**src/rtl/ihex_loader.sv**
```systemverilog
// Intel-HEX record parser: checks each record, writes its data bytes out, answers '.' (ACK) or '!' (NAK).
// One byte per cycle on both rx and write side; i_wr_busy stalls WRITE, i_tx_busy holds RESP.
module ihex_loader #(
  parameter int AW      = 32,
  parameter int MAX_LEN = 32
) (
  input  logic          i_clk,
  input  logic          i_reset,
  input  logic [7:0]    i_rx_data,
  input  logic          i_rx_stb,
  output logic [7:0]    o_tx_data,
  output logic          o_tx_stb,
  input  logic          i_tx_busy,
  output logic          o_wr_stb,
  output logic [AW-1:0] o_wr_addr,
  output logic [7:0]    o_wr_data,
  input  logic          i_wr_busy,
  output logic          o_done,
  output logic          o_err,
  output logic [15:0]   o_rec_cnt
);

  localparam int         IW   = (MAX_LEN > 1) ? $clog2(MAX_LEN) : 1;
  localparam logic [7:0] MAX8 = 8'(MAX_LEN);

  typedef enum logic [3:0] {
    IDLE, LEN, ADDR, TYPE, DATA, CSUM, CHECK, WRITE, RESP
  } state_t;

  state_t        state;
  logic [7:0]    mem [0:MAX_LEN-1];
  logic [7:0]    sum, len, rtype, idx;
  logic [15:0]   addr, ext;
  logic [3:0]    hi;
  logic          half, bsel, ack;
  logic [AW-1:0] base;

  logic          hex_ok, is_colon, in_field, byte_done;
  logic [3:0]    nib;
  logic [7:0]    byte_val, idx_nxt;

  always_comb begin
    hex_ok = 1'b1;
    nib    = 4'h0;
    if (i_rx_data >= 8'h30 && i_rx_data <= 8'h39)
      nib = i_rx_data[3:0];
    else if ((i_rx_data >= 8'h61 && i_rx_data <= 8'h66) ||
             (i_rx_data >= 8'h41 && i_rx_data <= 8'h46))
      nib = i_rx_data[3:0] + 4'd9;
    else
      hex_ok = 1'b0;
  end

  assign is_colon  = (i_rx_data == 8'h3A);
  assign in_field  = (state == LEN) || (state == ADDR) || (state == TYPE) ||
                     (state == DATA) || (state == CSUM);
  assign byte_val  = {hi, nib};
  assign byte_done = i_rx_stb && in_field && !is_colon && hex_ok && half;
  assign idx_nxt   = idx + 8'd1;

  // Buffer is deliberately not reset; contents only matter once a record is complete.
  always_ff @(posedge i_clk) begin
    if (byte_done && state == DATA)
      mem[idx[IW-1:0]] <= byte_val;
  end

  always_ff @(posedge i_clk or posedge i_reset) begin
    if (i_reset) begin
      state     <= IDLE;
      sum       <= 8'h00;
      len       <= 8'h00;
      rtype     <= 8'h00;
      idx       <= 8'h00;
      addr      <= 16'h0000;
      ext       <= 16'h0000;
      hi        <= 4'h0;
      half      <= 1'b0;
      bsel      <= 1'b0;
      ack       <= 1'b0;
      base      <= '0;
      o_tx_data <= 8'h00;
      o_tx_stb  <= 1'b0;
      o_wr_stb  <= 1'b0;
      o_wr_addr <= '0;
      o_wr_data <= 8'h00;
      o_done    <= 1'b0;
      o_err     <= 1'b0;
      o_rec_cnt <= 16'h0000;
    end else begin
      o_tx_stb <= 1'b0;
      case (state)
        IDLE: begin
          if (i_rx_stb && is_colon) begin
            sum   <= 8'h00;
            half  <= 1'b0;
            state <= LEN;
          end
        end

        LEN, ADDR, TYPE, DATA, CSUM: begin
          if (i_rx_stb) begin
            if (is_colon) begin
              sum   <= 8'h00;
              half  <= 1'b0;
              state <= LEN;
            end else if (!hex_ok) begin
              ack   <= 1'b0;
              state <= RESP;
            end else if (!half) begin
              hi   <= nib;
              half <= 1'b1;
            end else begin
              half <= 1'b0;
              sum  <= sum + byte_val;
              case (state)
                LEN: begin
                  len  <= byte_val;
                  bsel <= 1'b0;
                  if (byte_val > MAX8) begin
                    ack   <= 1'b0;
                    state <= RESP;
                  end else begin
                    state <= ADDR;
                  end
                end
                ADDR: begin
                  bsel <= 1'b1;
                  if (!bsel) begin
                    addr[15:8] <= byte_val;
                  end else begin
                    addr[7:0] <= byte_val;
                    state     <= TYPE;
                  end
                end
                TYPE: begin
                  rtype <= byte_val;
                  idx   <= 8'h00;
                  state <= (len == 8'h00) ? CSUM : DATA;
                end
                DATA: begin
                  // ext keeps the last two data bytes for extended-address records
                  ext <= {ext[7:0], byte_val};
                  idx <= idx_nxt;
                  if (idx == len - 8'd1)
                    state <= CSUM;
                end
                default: state <= CHECK;
              endcase
            end
          end
        end

        CHECK: begin
          state <= RESP;
          ack   <= 1'b0;
          if (sum == 8'h00) begin
            case (rtype)
              8'h00: begin
                ack <= 1'b1;
                if (len != 8'h00) begin
                  ack       <= 1'b0;
                  idx       <= 8'h00;
                  o_wr_stb  <= 1'b1;
                  o_wr_addr <= base + AW'(addr);
                  o_wr_data <= mem[0];
                  state     <= WRITE;
                end
              end
              8'h01: begin
                ack    <= 1'b1;
                o_done <= 1'b1;
              end
              8'h02: begin
                if (len == 8'd2) begin
                  base <= AW'({ext, 4'h0});
                  ack  <= 1'b1;
                end
              end
              8'h04: begin
                if (len == 8'd2) begin
                  base <= AW'({ext, 16'h0000});
                  ack  <= 1'b1;
                end
              end
              default: ack <= 1'b0;
            endcase
          end
        end

        WRITE: begin
          if (!i_wr_busy) begin
            if (idx == len - 8'd1) begin
              o_wr_stb <= 1'b0;
              ack      <= 1'b1;
              state    <= RESP;
            end else begin
              idx       <= idx_nxt;
              o_wr_addr <= o_wr_addr + AW'(1);
              o_wr_data <= mem[idx_nxt[IW-1:0]];
            end
          end
        end

        RESP: begin
          if (!i_tx_busy) begin
            o_tx_stb  <= 1'b1;
            o_tx_data <= ack ? 8'h2E : 8'h21;
            if (ack)
              o_rec_cnt <= o_rec_cnt + 16'd1;
            else
              o_err <= 1'b1;
            state <= IDLE;
          end
        end

        default: state <= IDLE;
      endcase
    end
  end

endmodule

```
**config.mk**
```make
export PLATFORM = ihp-sg13g2
export DESIGN_NAME = ihex_loader
export DESIGN_NICKNAME = d
export VERILOG_FILES = /design/src/rtl/ihex_loader.sv
export SDC_FILE = /design/constraint.sdc
export NUM_CORES = 1
export LEC_CHECK = 0
export BUFFER_PORTS_ARGS = -buffer_cell sg13g2_buf_4
export CAP_MARGIN = 25
export CORE_UTILIZATION = 55
export CTS_CLUSTER_SIZE = 5
export DETAILED_ROUTE_END_ITERATION = 12
export PLACE_DENSITY = 0.76
export SLEW_MARGIN = 20
export SYNTH_ARGS = -nofsm -noshare
export SYNTH_HDL_FRONTEND = slang
export SYNTH_SLANG_ARGS = --single-unit
export TNS_END_PERCENT = 30
```
**constraint.sdc**
```tcl
create_clock -name i_clk -period 4.6 [get_ports i_clk]
set_input_delay 1.15 -clock i_clk [delete_from_list [all_inputs] [get_ports i_clk]]
set_output_delay 1.15 -clock i_clk [all_outputs]
set_load 0.02 [all_outputs]
```
==> results of run 1 <==
stage by stage:
step | area, µm² | hold slack [ns]
after detailed placement | 41700 | 0.275
after global routing | 46800 | 0.290
after CTS | 46800 | 0.282
after floorplan | 41500 | 0.262
after global placement | 41700 | 0.270
final | 46800 | 0.278
sequential cells by signal (all words and copies together) (netlist names), 8 cells and up:
| signal | count |
|---|---|
| idx | 8 |
| rtype | 8 |
| len | 8 |
| o_wr_data | 8 |
| sum | 8 |
| o_rec_cnt | 16 |
| mem | 256 |
| base | 28 |
| ext | 16 |
| addr | 16 |
| o_wr_addr | 32 |
cell type report:
| class | instances | area, µm² | share of cell area |
|---|---|---|---|
| clock buffer | 114 | 5130 | 0.109 |
| inverter | 67 | 365 | 0.00779 |
| multi-input combinational | 1429 | 16300 | 0.347 |
| sequential | 422 | 20700 | 0.441 |
| tie | 259 | 1880 | 0.0401 |
| timing repair buffer | 273 | 2550 | 0.0544 |
power by group:
group	internal, mW	switching (mW)
registers	5.05	0.0631
clock network	3.55	1.38
logic	0.450	0.584
total	9.05	2.02
how the worst max path moves through the flow:
stage / endpoint / slack, ns / startpoint / depth (start not counted)
3_5_place_dp: mem[30][4] / 0.68 / i_rx_data[6] / 10
5_1_grt: mem[30][4] / 0.82 / i_rx_data[6] / 10
2_1_floorplan: ack / 0.42 / i_reset / 1
4_1_cts: mem[29][4] / 1.07 / i_rx_data[6] / 11
3_3_place_gp: mem[30][1] / 0.76 / i_rx_data[6] / 11
6_report: mem[29][4] / 1.02 / i_rx_data[6] / 11
routing by layer:
| layer | wire (µm) | vias up | part of all wire | global-route usage |
|---|---|---|---|---|
| Metal1 | - | 8412 | - | - |
| Metal2 | 39500 | 7780 | 0.53 | 0.263 |
| Metal3 | 32300 | 524 | 0.43 | 0.163 |
| Metal4 | 3120 | 2 | 0.042 | 0.00253 |
| Metal5 | 13 | - | 0.00017 | 0 |
cell usage in the layout, fill, tap and decap left out, types with 20 or more instances in the layout:
cell type	n
sg13g2_buf_16	112
sg13g2_and3_1	20
sg13g2_tiehi	256
sg13g2_a21oi_1	69
sg13g2_o21ai_1	331
sg13g2_mux2_1	113
sg13g2_nor2_1	80
sg13g2_nor3_1	32
sg13g2_nand3_1	45
sg13g2_xnor2_1	38
sg13g2_a21o_1	29
sg13g2_buf_1	192
sg13g2_nand4_1	23
sg13g2_dfrbpq_1	422
sg13g2_xor2_1	28
sg13g2_and2_1	30
sg13g2_nand2_1	357
sg13g2_buf_4	77
sg13g2_inv_1	67
sg13g2_mux4_1	71
sg13g2_a22oi_1	36
sg13g2_nand2b_1	23
cell families (layout without fill, tap and decap cells):
group | count (synthesis) | in the layout
AOI/OAI and AO/OA | 484 | 484
xor gates and xnor gates | 66 | 66
buffers and inverters | 341 | 454
DFF | 422 | 422
muxes | 184 | 184
and+or+nand+nor | 695 | 695
other | 2 | 259
==> flow_results.org, run 1 <==
** Clock tree
- Clock latency of the later-clocked register in the worst-skew pair :: 0.42 ns
- The tree is rooted in a sg13g2_buf_8.
- Buffers added to address setup during post-CTS repair amount to 0.
- TritonCTS built the clock tree.
- CTS max path bufs :: 3
- The clock drives 422 sinks.
- Cts bufs inserted :: 102
- H-tree depth :: 4
- The number of gates resized after CTS was 0.
- Number of buffers added to fix hold violations after cts :: 0
- Clock-pin slew was measured on the worst setup and hold paths at 0.02 ns.

** Logic synthesis
- sg13g2_dfrbpq_1 takes more of the synthesized area than any other cell.
- Cell types with the highest counts after synthesis :: sg13g2_dfrbpq_1, sg13g2_nand2_1, sg13g2_o21ai_1
- After synthesis, the share of cell area in mux cells is 0.120.
- Mean instance size in the synthesized netlist :: 18.1 µm²
- The compound-cell area share of the yosys netlist was 0.118.
- Number of distinct library cells after synthesis :: 36
- XOR/XNOR Fraction of Synth Area :: 0.0242
- #FFs+latches synth :: 422
- Sequential element share of the synthesized area :: 0.522
- Top area cells in the synthesized netlist :: sg13g2_dfrbpq_1, sg13g2_o21ai_1, sg13g2_mux4_1
- Combinational family with the most area after synthesis :: simple AND/OR/NAND/NOR gates
- In the synthesized netlist the dominant register cell turns out to be sg13g2_dfrbpq_1.
- The most common cell in the synthesized netlist is sg13g2_dfrbpq_1.
- After technology mapping, the gate count stands at 2194.
- For this run, the number of Yosys warnings is 1.
- The share of synthesized area in the top cell type comes to 0.522.
- The cell area that synthesis handed to floorplanning was 39600 µm².
- Fraction of the mapped netlist area in simple logic gates :: 0.148

** Min path
- Kind of path behind the tightest hold check :: reg -> reg
- The path with the worst hold slack has its endpoint at o_rec_cnt[15].
- Hold Path Stages :: 1
- Worst Hold Launch :: o_rec_cnt[15]

** Setup path
- The endpoint identified for the worst register-to-register timing path is o_wr_addr[29].
- The signal on the critical path passes through buf_4 -> nor2b_1 -> and2_1 -> a21o_1 -> and3_1 -> nand3_1 -> nor2_1 -> nand4_1 -> buf_1 -> nand2_1 -> o21ai_1.
- The setup path with the least slack is of type in -> reg.
- For the worst setup path, the data required time is 4.88 ns.
- Nature of the critical path startpoint :: primary input
- CP top delay family :: simple AND/OR/NAND/NOR gates
- The largest individual stage delay along the critical path comes from the cell sg13g2_nand4_1.
- Critical path capture point type :: flip-flop
- Critical-path maximum fanout :: 8
- Cell depth of the worst flop-to-flop path :: 11
- Critical path buffer and inverter count :: 2
- For the worst setup path, the data arrival time is 3.86 ns.
- Reg-to-Reg Start :: sum[3]
- Largest stage delay on the critical path :: 0.54 ns
- Setup slack on the worst reg-to-reg path comes out at 2.00 ns.

** Floorplanning
- Total Die Area :: 92100 µm²
- In this run the vertical extent of the chip is 303 µm.
- Area of the placeable core :: 70900 µm²
- Horizontal die dimension :: 303 µm
- Cell row count :: 70
- Effective utilization at floorplan :: 0.559
- I/O pin count :: 81
- Tap insertion was completed with 0 tapcells.

** STA
- Peak clock frequency supported by timing :: 0.280 GHz
- The smallest clock period supported by the final layout is computed as 3.58 ns.
- At the pin with the least slew margin, the transition time is 0.728 ns.
- Of the available clock period, the critical path in the final layout requires 0.778.
- Worst path setup slack after routing :: 1.02 ns
- Pins over their fanout limit :: 1
- Clock skew on the completed layout was measured at 0.0140 ns.
- Headroom to the max-slew limit came out at 0.710.
- Number of failing setup endpoints in the final timing report :: 0
- The final max-slew violation count was 0.
- Final hold violations :: 0
- Fin Setup TNS :: 0 ns
- Setup repair after global routing left no endpoint under its margin.

** Route
- Routed vias :: 16700
- Number of nets with antenna violations after detailed routing :: 0
- Dividing the detail-routed wire length by the instance count gives 29.2 µm.
- After the first detailed-routing iteration, the DRC count stood at 916.
- Total DRC errors in the routed layout :: 0
- Number of search-and-repair iterations in the first detailed-routing pass :: 5
- Routed Wire Length :: 75000 µm
- Detailed-route vias per instance :: 6.52

** Place
- Placer's final routability congestion estimate :: 0.500
- Worst setup slack before clock tree synthesis :: 0.684 ns
- During placement, the flow inserted port buffers numbering 77.
- Post-DP HPWL :: 54600 µm
- Number of placed cells counting well taps :: 2450

** Layout
- The filler cells instantiated in the layout total 3178.
- Of the cells placed in the final design, the portion with a size suffix greater than 1 is 0.0796.
- Util after Layout :: 0.661
- The area growth from synthesis to layout is 18.2%.
- Number of standard cells in the final layout excluding fillers :: 2564
- Total Nets Final :: 2567
- Total inserted antenna cells :: 0

** Run status
- Run status :: complete, but fails checks
- Failing checks :: max-fanout violations

** GRT
- The number of global-route vias before repair came to 16700.
- Pin count of the biggest net entering global routing :: 17
- In the global route stage, overall resource usage came out at 0.104.
- First-pass GRT wire length :: 117000 µm
- Residual overflow from global routing :: 0
- Antenna violations before repair :: 0

** Power and ir drop
- For this design the ratio of total power to cell area is 237 nW/µm².
- Across the VDD grid, the largest voltage drop is 9.31 mV.
- The analysis attributes to cell leakage a power of 1870 nW.
- Summing internal, switching and leakage power gives 11.1 mW.

** Job
- The tool flagged a number of max-cap violations equal to 0.
(Power assumes the default switching activity.)
==> run 2: changes to the inputs <==
--- a/config.mk
+++ b/config.mk
@@ -5,12 +5,13 @@
 export SDC_FILE = /design/constraint.sdc
 export NUM_CORES = 1
 export LEC_CHECK = 0
+export ABC_AREA = 1
 export BUFFER_PORTS_ARGS = -buffer_cell sg13g2_buf_4
 export CAP_MARGIN = 25
 export CORE_UTILIZATION = 55
 export CTS_CLUSTER_SIZE = 5
 export DETAILED_ROUTE_END_ITERATION = 12
-export PLACE_DENSITY = 0.76
+export PLACE_DENSITY = 0.79
 export SLEW_MARGIN = 20
 export SYNTH_ARGS = -nofsm -noshare
 export SYNTH_HDL_FRONTEND = slang
==> constraint.sdc (replaced) <==
create_clock -name i_clk -period 3.29 [get_ports i_clk]
set_input_delay 0.8225 -clock i_clk [delete_from_list [all_inputs] [get_ports i_clk]]
set_output_delay 0.8225 -clock i_clk [all_outputs]
set_load 0.02 [all_outputs]
==> flow_results.org, run 2 <==
** Clock tree
- In this run the post-CTS setup repair buffer count came out at 0.
- At the later pin of the worst-skew pair, clock insertion delay measures 0.41 ns.
- Buffers inserted during clock tree synthesis total 102.
- CTS tree :: done
- H-tree depth :: 4
- CTS max path bufs :: 3
- Clock tree synthesis found a total of 422 sinks.
- Number of buffers added to fix hold violations after cts :: 0
- Clock-pin slew was measured on the worst setup and hold paths at 0.02 ns.
- The number of gates resized after CTS was 0.
- CTS root buffer :: sg13g2_buf_8

** Setup path
- Data on the critical path is required at its endpoint by 3.58 ns.
- Data on the critical path arrives at its endpoint at 3.26 ns.
- The worst setup path is launched from a flip-flop.
- Cell depth of the worst flop-to-flop path :: 16
- Reg-to-Reg Start :: o_wr_addr[0]
- Critical path capture point type :: flip-flop
- Crit Path Class :: reg -> reg
- Worst reg2reg endpoint :: o_wr_addr[28]
- The setup check on the worst reg-to-reg path leaves a slack of 0.32 ns.
- Critical-path maximum fanout :: 6

** Route
- Routed vias :: 18400
- Number of search-and-repair iterations in the first detailed-routing pass :: 5
- The count of nets left with antenna violations once routing finished came out at 0.
- Routed Wire Length :: 77700 µm
- Dividing the detail-routed via count by the number of cells gives 6.37.
- DRT iter0 DRCs :: 1335
- Mean routed wirelength per cell :: 26.8 µm
- Total DRC errors in the routed layout :: 0

** Place
- Summed over all nets, the half-perimeter wirelength after detailed placement is 56400 µm.
- Routability-driven placement finished with a final weighted congestion of 0.483.
- Post-detailed-placement cell area :: 40500 µm²
- At the placement stage, the worst setup path has a slack of 0.172 ns.
- During placement, the flow inserted port buffers numbering 77.

** Layout
- Total Nets Final :: 2896
- With fillers left out, the area of the finished cells amounts to 45700 µm².
- The multi-input combinational cells in the finished layout cover a total of 14200 µm².
- Relative to the synthesized area, the layout overhead comes to 21.5%.
- In the final layout, the share of cells above drive strength 1 is 0.0750.
- Total inserted antenna cells :: 0
- Most common cell after layout, fill and taps aside :: sg13g2_nand2_1
- Most used cells in the layout excluding fill and tap cells :: sg13g2_nand2_1, sg13g2_dfrbpq_1, sg13g2_o21ai_1, sg13g2_tiehi, sg13g2_buf_1
- The register with the most flip-flops in the layout has 256 of them.
- Number of inserted filler cells in the final layout :: 3048
- The sequential cells in the finished layout cover a total of 20700 µm².

** STA
- In the final timing run, aggregate negative setup slack is 0 ns.
- Ratio of final minimum period to clock period :: 0.904
- Setup violations remaining at the end of the flow were counted as 0.
- Peak clock frequency supported by timing :: 0.336 GHz
- Tightest Pin Transition :: 0.552 ns
- The worst path needs 2.97 ns of the cycle, external delays included.
- Final hold violations :: 0
- The clock arrives with 0.0112 ns of skew.
- Setup repair after global routing left no endpoint under its margin.
- Pins over their fanout limit :: 1
- The final max-slew violation count was 0.
- Worst path setup slack after routing :: 0.316 ns
- Measured against its own limit, the worst slew margin works out to 0.780.

** Logic synthesis
- Counting distinct cell types in the post-synthesis netlist gives 33.
- Ys flop type :: sg13g2_dfrbpq_1
- After synthesis, the mean cell area works out to 15.5 µm².
- Number of instances in the synthesized netlist :: 2423
- Warnings from Yosys :: 1
- Cell types with the highest counts after synthesis :: sg13g2_nand2_1, sg13g2_dfrbpq_1, sg13g2_o21ai_1
- After synthesis the cells add up to 37600 µm².
- By area the synthesized netlist is led by sg13g2_dfrbpq_1, sg13g2_nand2_1, sg13g2_o21ai_1.
- Most instantiated library cell after synthesis :: sg13g2_nand2_1
- The share of the Yosys chip area taken by registers is 0.550.
- #FFs+latches synth :: 422
- Proportion of netlist area held by the largest area contributor :: 0.550
- The synthesized design spends more area on one cell type than any other, namely sg13g2_dfrbpq_1.

** Floorplanning
- Inserted tap cell count :: 0
- Cell row count :: 68
- Pin placement for this block handled 81 I/O pins.
- Effective utilization at floorplan :: 0.561
- Total Die Area :: 87800 µm²
- The die is 296 µm tall.
- The floorplan step defined a core boundary enclosing 67000 µm².
- Horizontal die dimension :: 296 µm

** GRT
- Residual overflow from global routing :: 0
- Pin count of the biggest net entering global routing :: 17
- First-pass GRT wire length :: 122000 µm
- Total track usage :: 0.114
- Vias in the first global route :: 18000
- The number of antenna violations at the first check in global routing came to 0.

** Power and ir drop
- Worst IR Drop VDD :: 13.2 mV
- In this run the static leakage power is 1660 nW.
- For this design the ratio of total power to cell area is 379 nW/µm².

** Run status
- The run finished, with violations left.
- The checks that failed: max-fanout violations.

** Min path
- The min-delay analysis places its worst path in the category reg -> reg.
- The worst hold path was traced through 2 stages.
- The path with the worst hold slack has its endpoint at mem[18][2].
- In this run the most critical hold path is launched from mem[18][2].

** Job
- Number of max-capacitance violations reported :: 0
[run 2: cell count changes after synthesis, moves of 25 or more]
cell	delta
sg13g2_o21ai_1	+75
sg13g2_mux4_1	-71
sg13g2_nand2_1	+205
sg13g2_mux2_1	-113
sg13g2_a21oi_1	+59
sg13g2_inv_1	+78
sg13g2_a22oi_1	+84
sg13g2_nand3_1	+25
[run 2: stage by stage]
stage | utilization | hold WS (ns) | instances | power [mW]
2_1_floorplan | - | 0.266 | 2680 | 9.36
3_3_place_gp | 0.605 | 0.275 | 2779 | 10.3
3_5_place_dp | 0.605 | 0.280 | 2779 | 10.4
4_1_cts | 0.682 | 0.288 | 2893 | 17.3
5_1_grt | 0.682 | 0.297 | 2893 | 17.8
6_report | 0.682 | 0.288 | 2893 | 17.3
[run 2: cell families after synthesis]
logic type | Yosys count | share of synthesized area
compound gates | 674 | 0.171
flops | 422 | 0.550
other cells | 2 | 0.000386
xor+xnor | 48 | 0.0185
simple gates | 894 | 0.188
buf+inv | 383 | 0.0725
[run 2: critical path, stage by stage, from the launching register on]
cell and delay [ns]:
sg13g2_dfrbpq_1 0.23, sg13g2_nand2_2 0.09, sg13g2_nor3_2 0.12, sg13g2_nand4_1 0.29, sg13g2_nor3_2 0.17, sg13g2_nand4_1 0.28, sg13g2_nor3_2 0.17, sg13g2_nand4_1 0.21
sg13g2_nor3_2 0.19, sg13g2_nand4_1 0.30, sg13g2_nor3_2 0.29, sg13g2_nand2_2 0.13, sg13g2_inv_4 0.04, sg13g2_nand2_2 0.05, sg13g2_xnor2_1 0.10, sg13g2_o21ai_1 0.12
sg13g2_nand2_2 0.05
[run 2: worst max-delay path by stage]
stage                       from       endpoint  cells after the start
global placement    i_rx_data[4]      mem[4][5]                     14
CTS                 o_wr_addr[0]  o_wr_addr[28]                     16
global route        o_wr_addr[0]  o_wr_addr[28]                     16
finish              o_wr_addr[0]  o_wr_addr[28]                     16
floorplan           i_rx_data[1]         sum[7]                     23
detailed placement  i_rx_data[4]      mem[4][7]                     14
[run 2: power breakdown]
part,internal [mW],switching (mW)
logic,0.778,1.85
clock network,4.96,1.91
registers,7.52,0.260
[run 2: routing by layer]
metal,vias up,track usage,routed length [µm],part of all wire
Metal3,731,0.172,33100,0.43
Metal1,9077,-,-,-
Metal5,-,0.000427,127,0.0016
Metal4,15,0.00392,4460,0.057
Metal2,8616,0.293,40000,0.51
[run 2: final cells by class]
class                      count  area share
clock buffer                 114       0.112
sequential                   422       0.453
inverter                     155      0.0190
timing repair buffer         327      0.0648
tie                          259      0.0412
multi-input combinational   1616       0.310
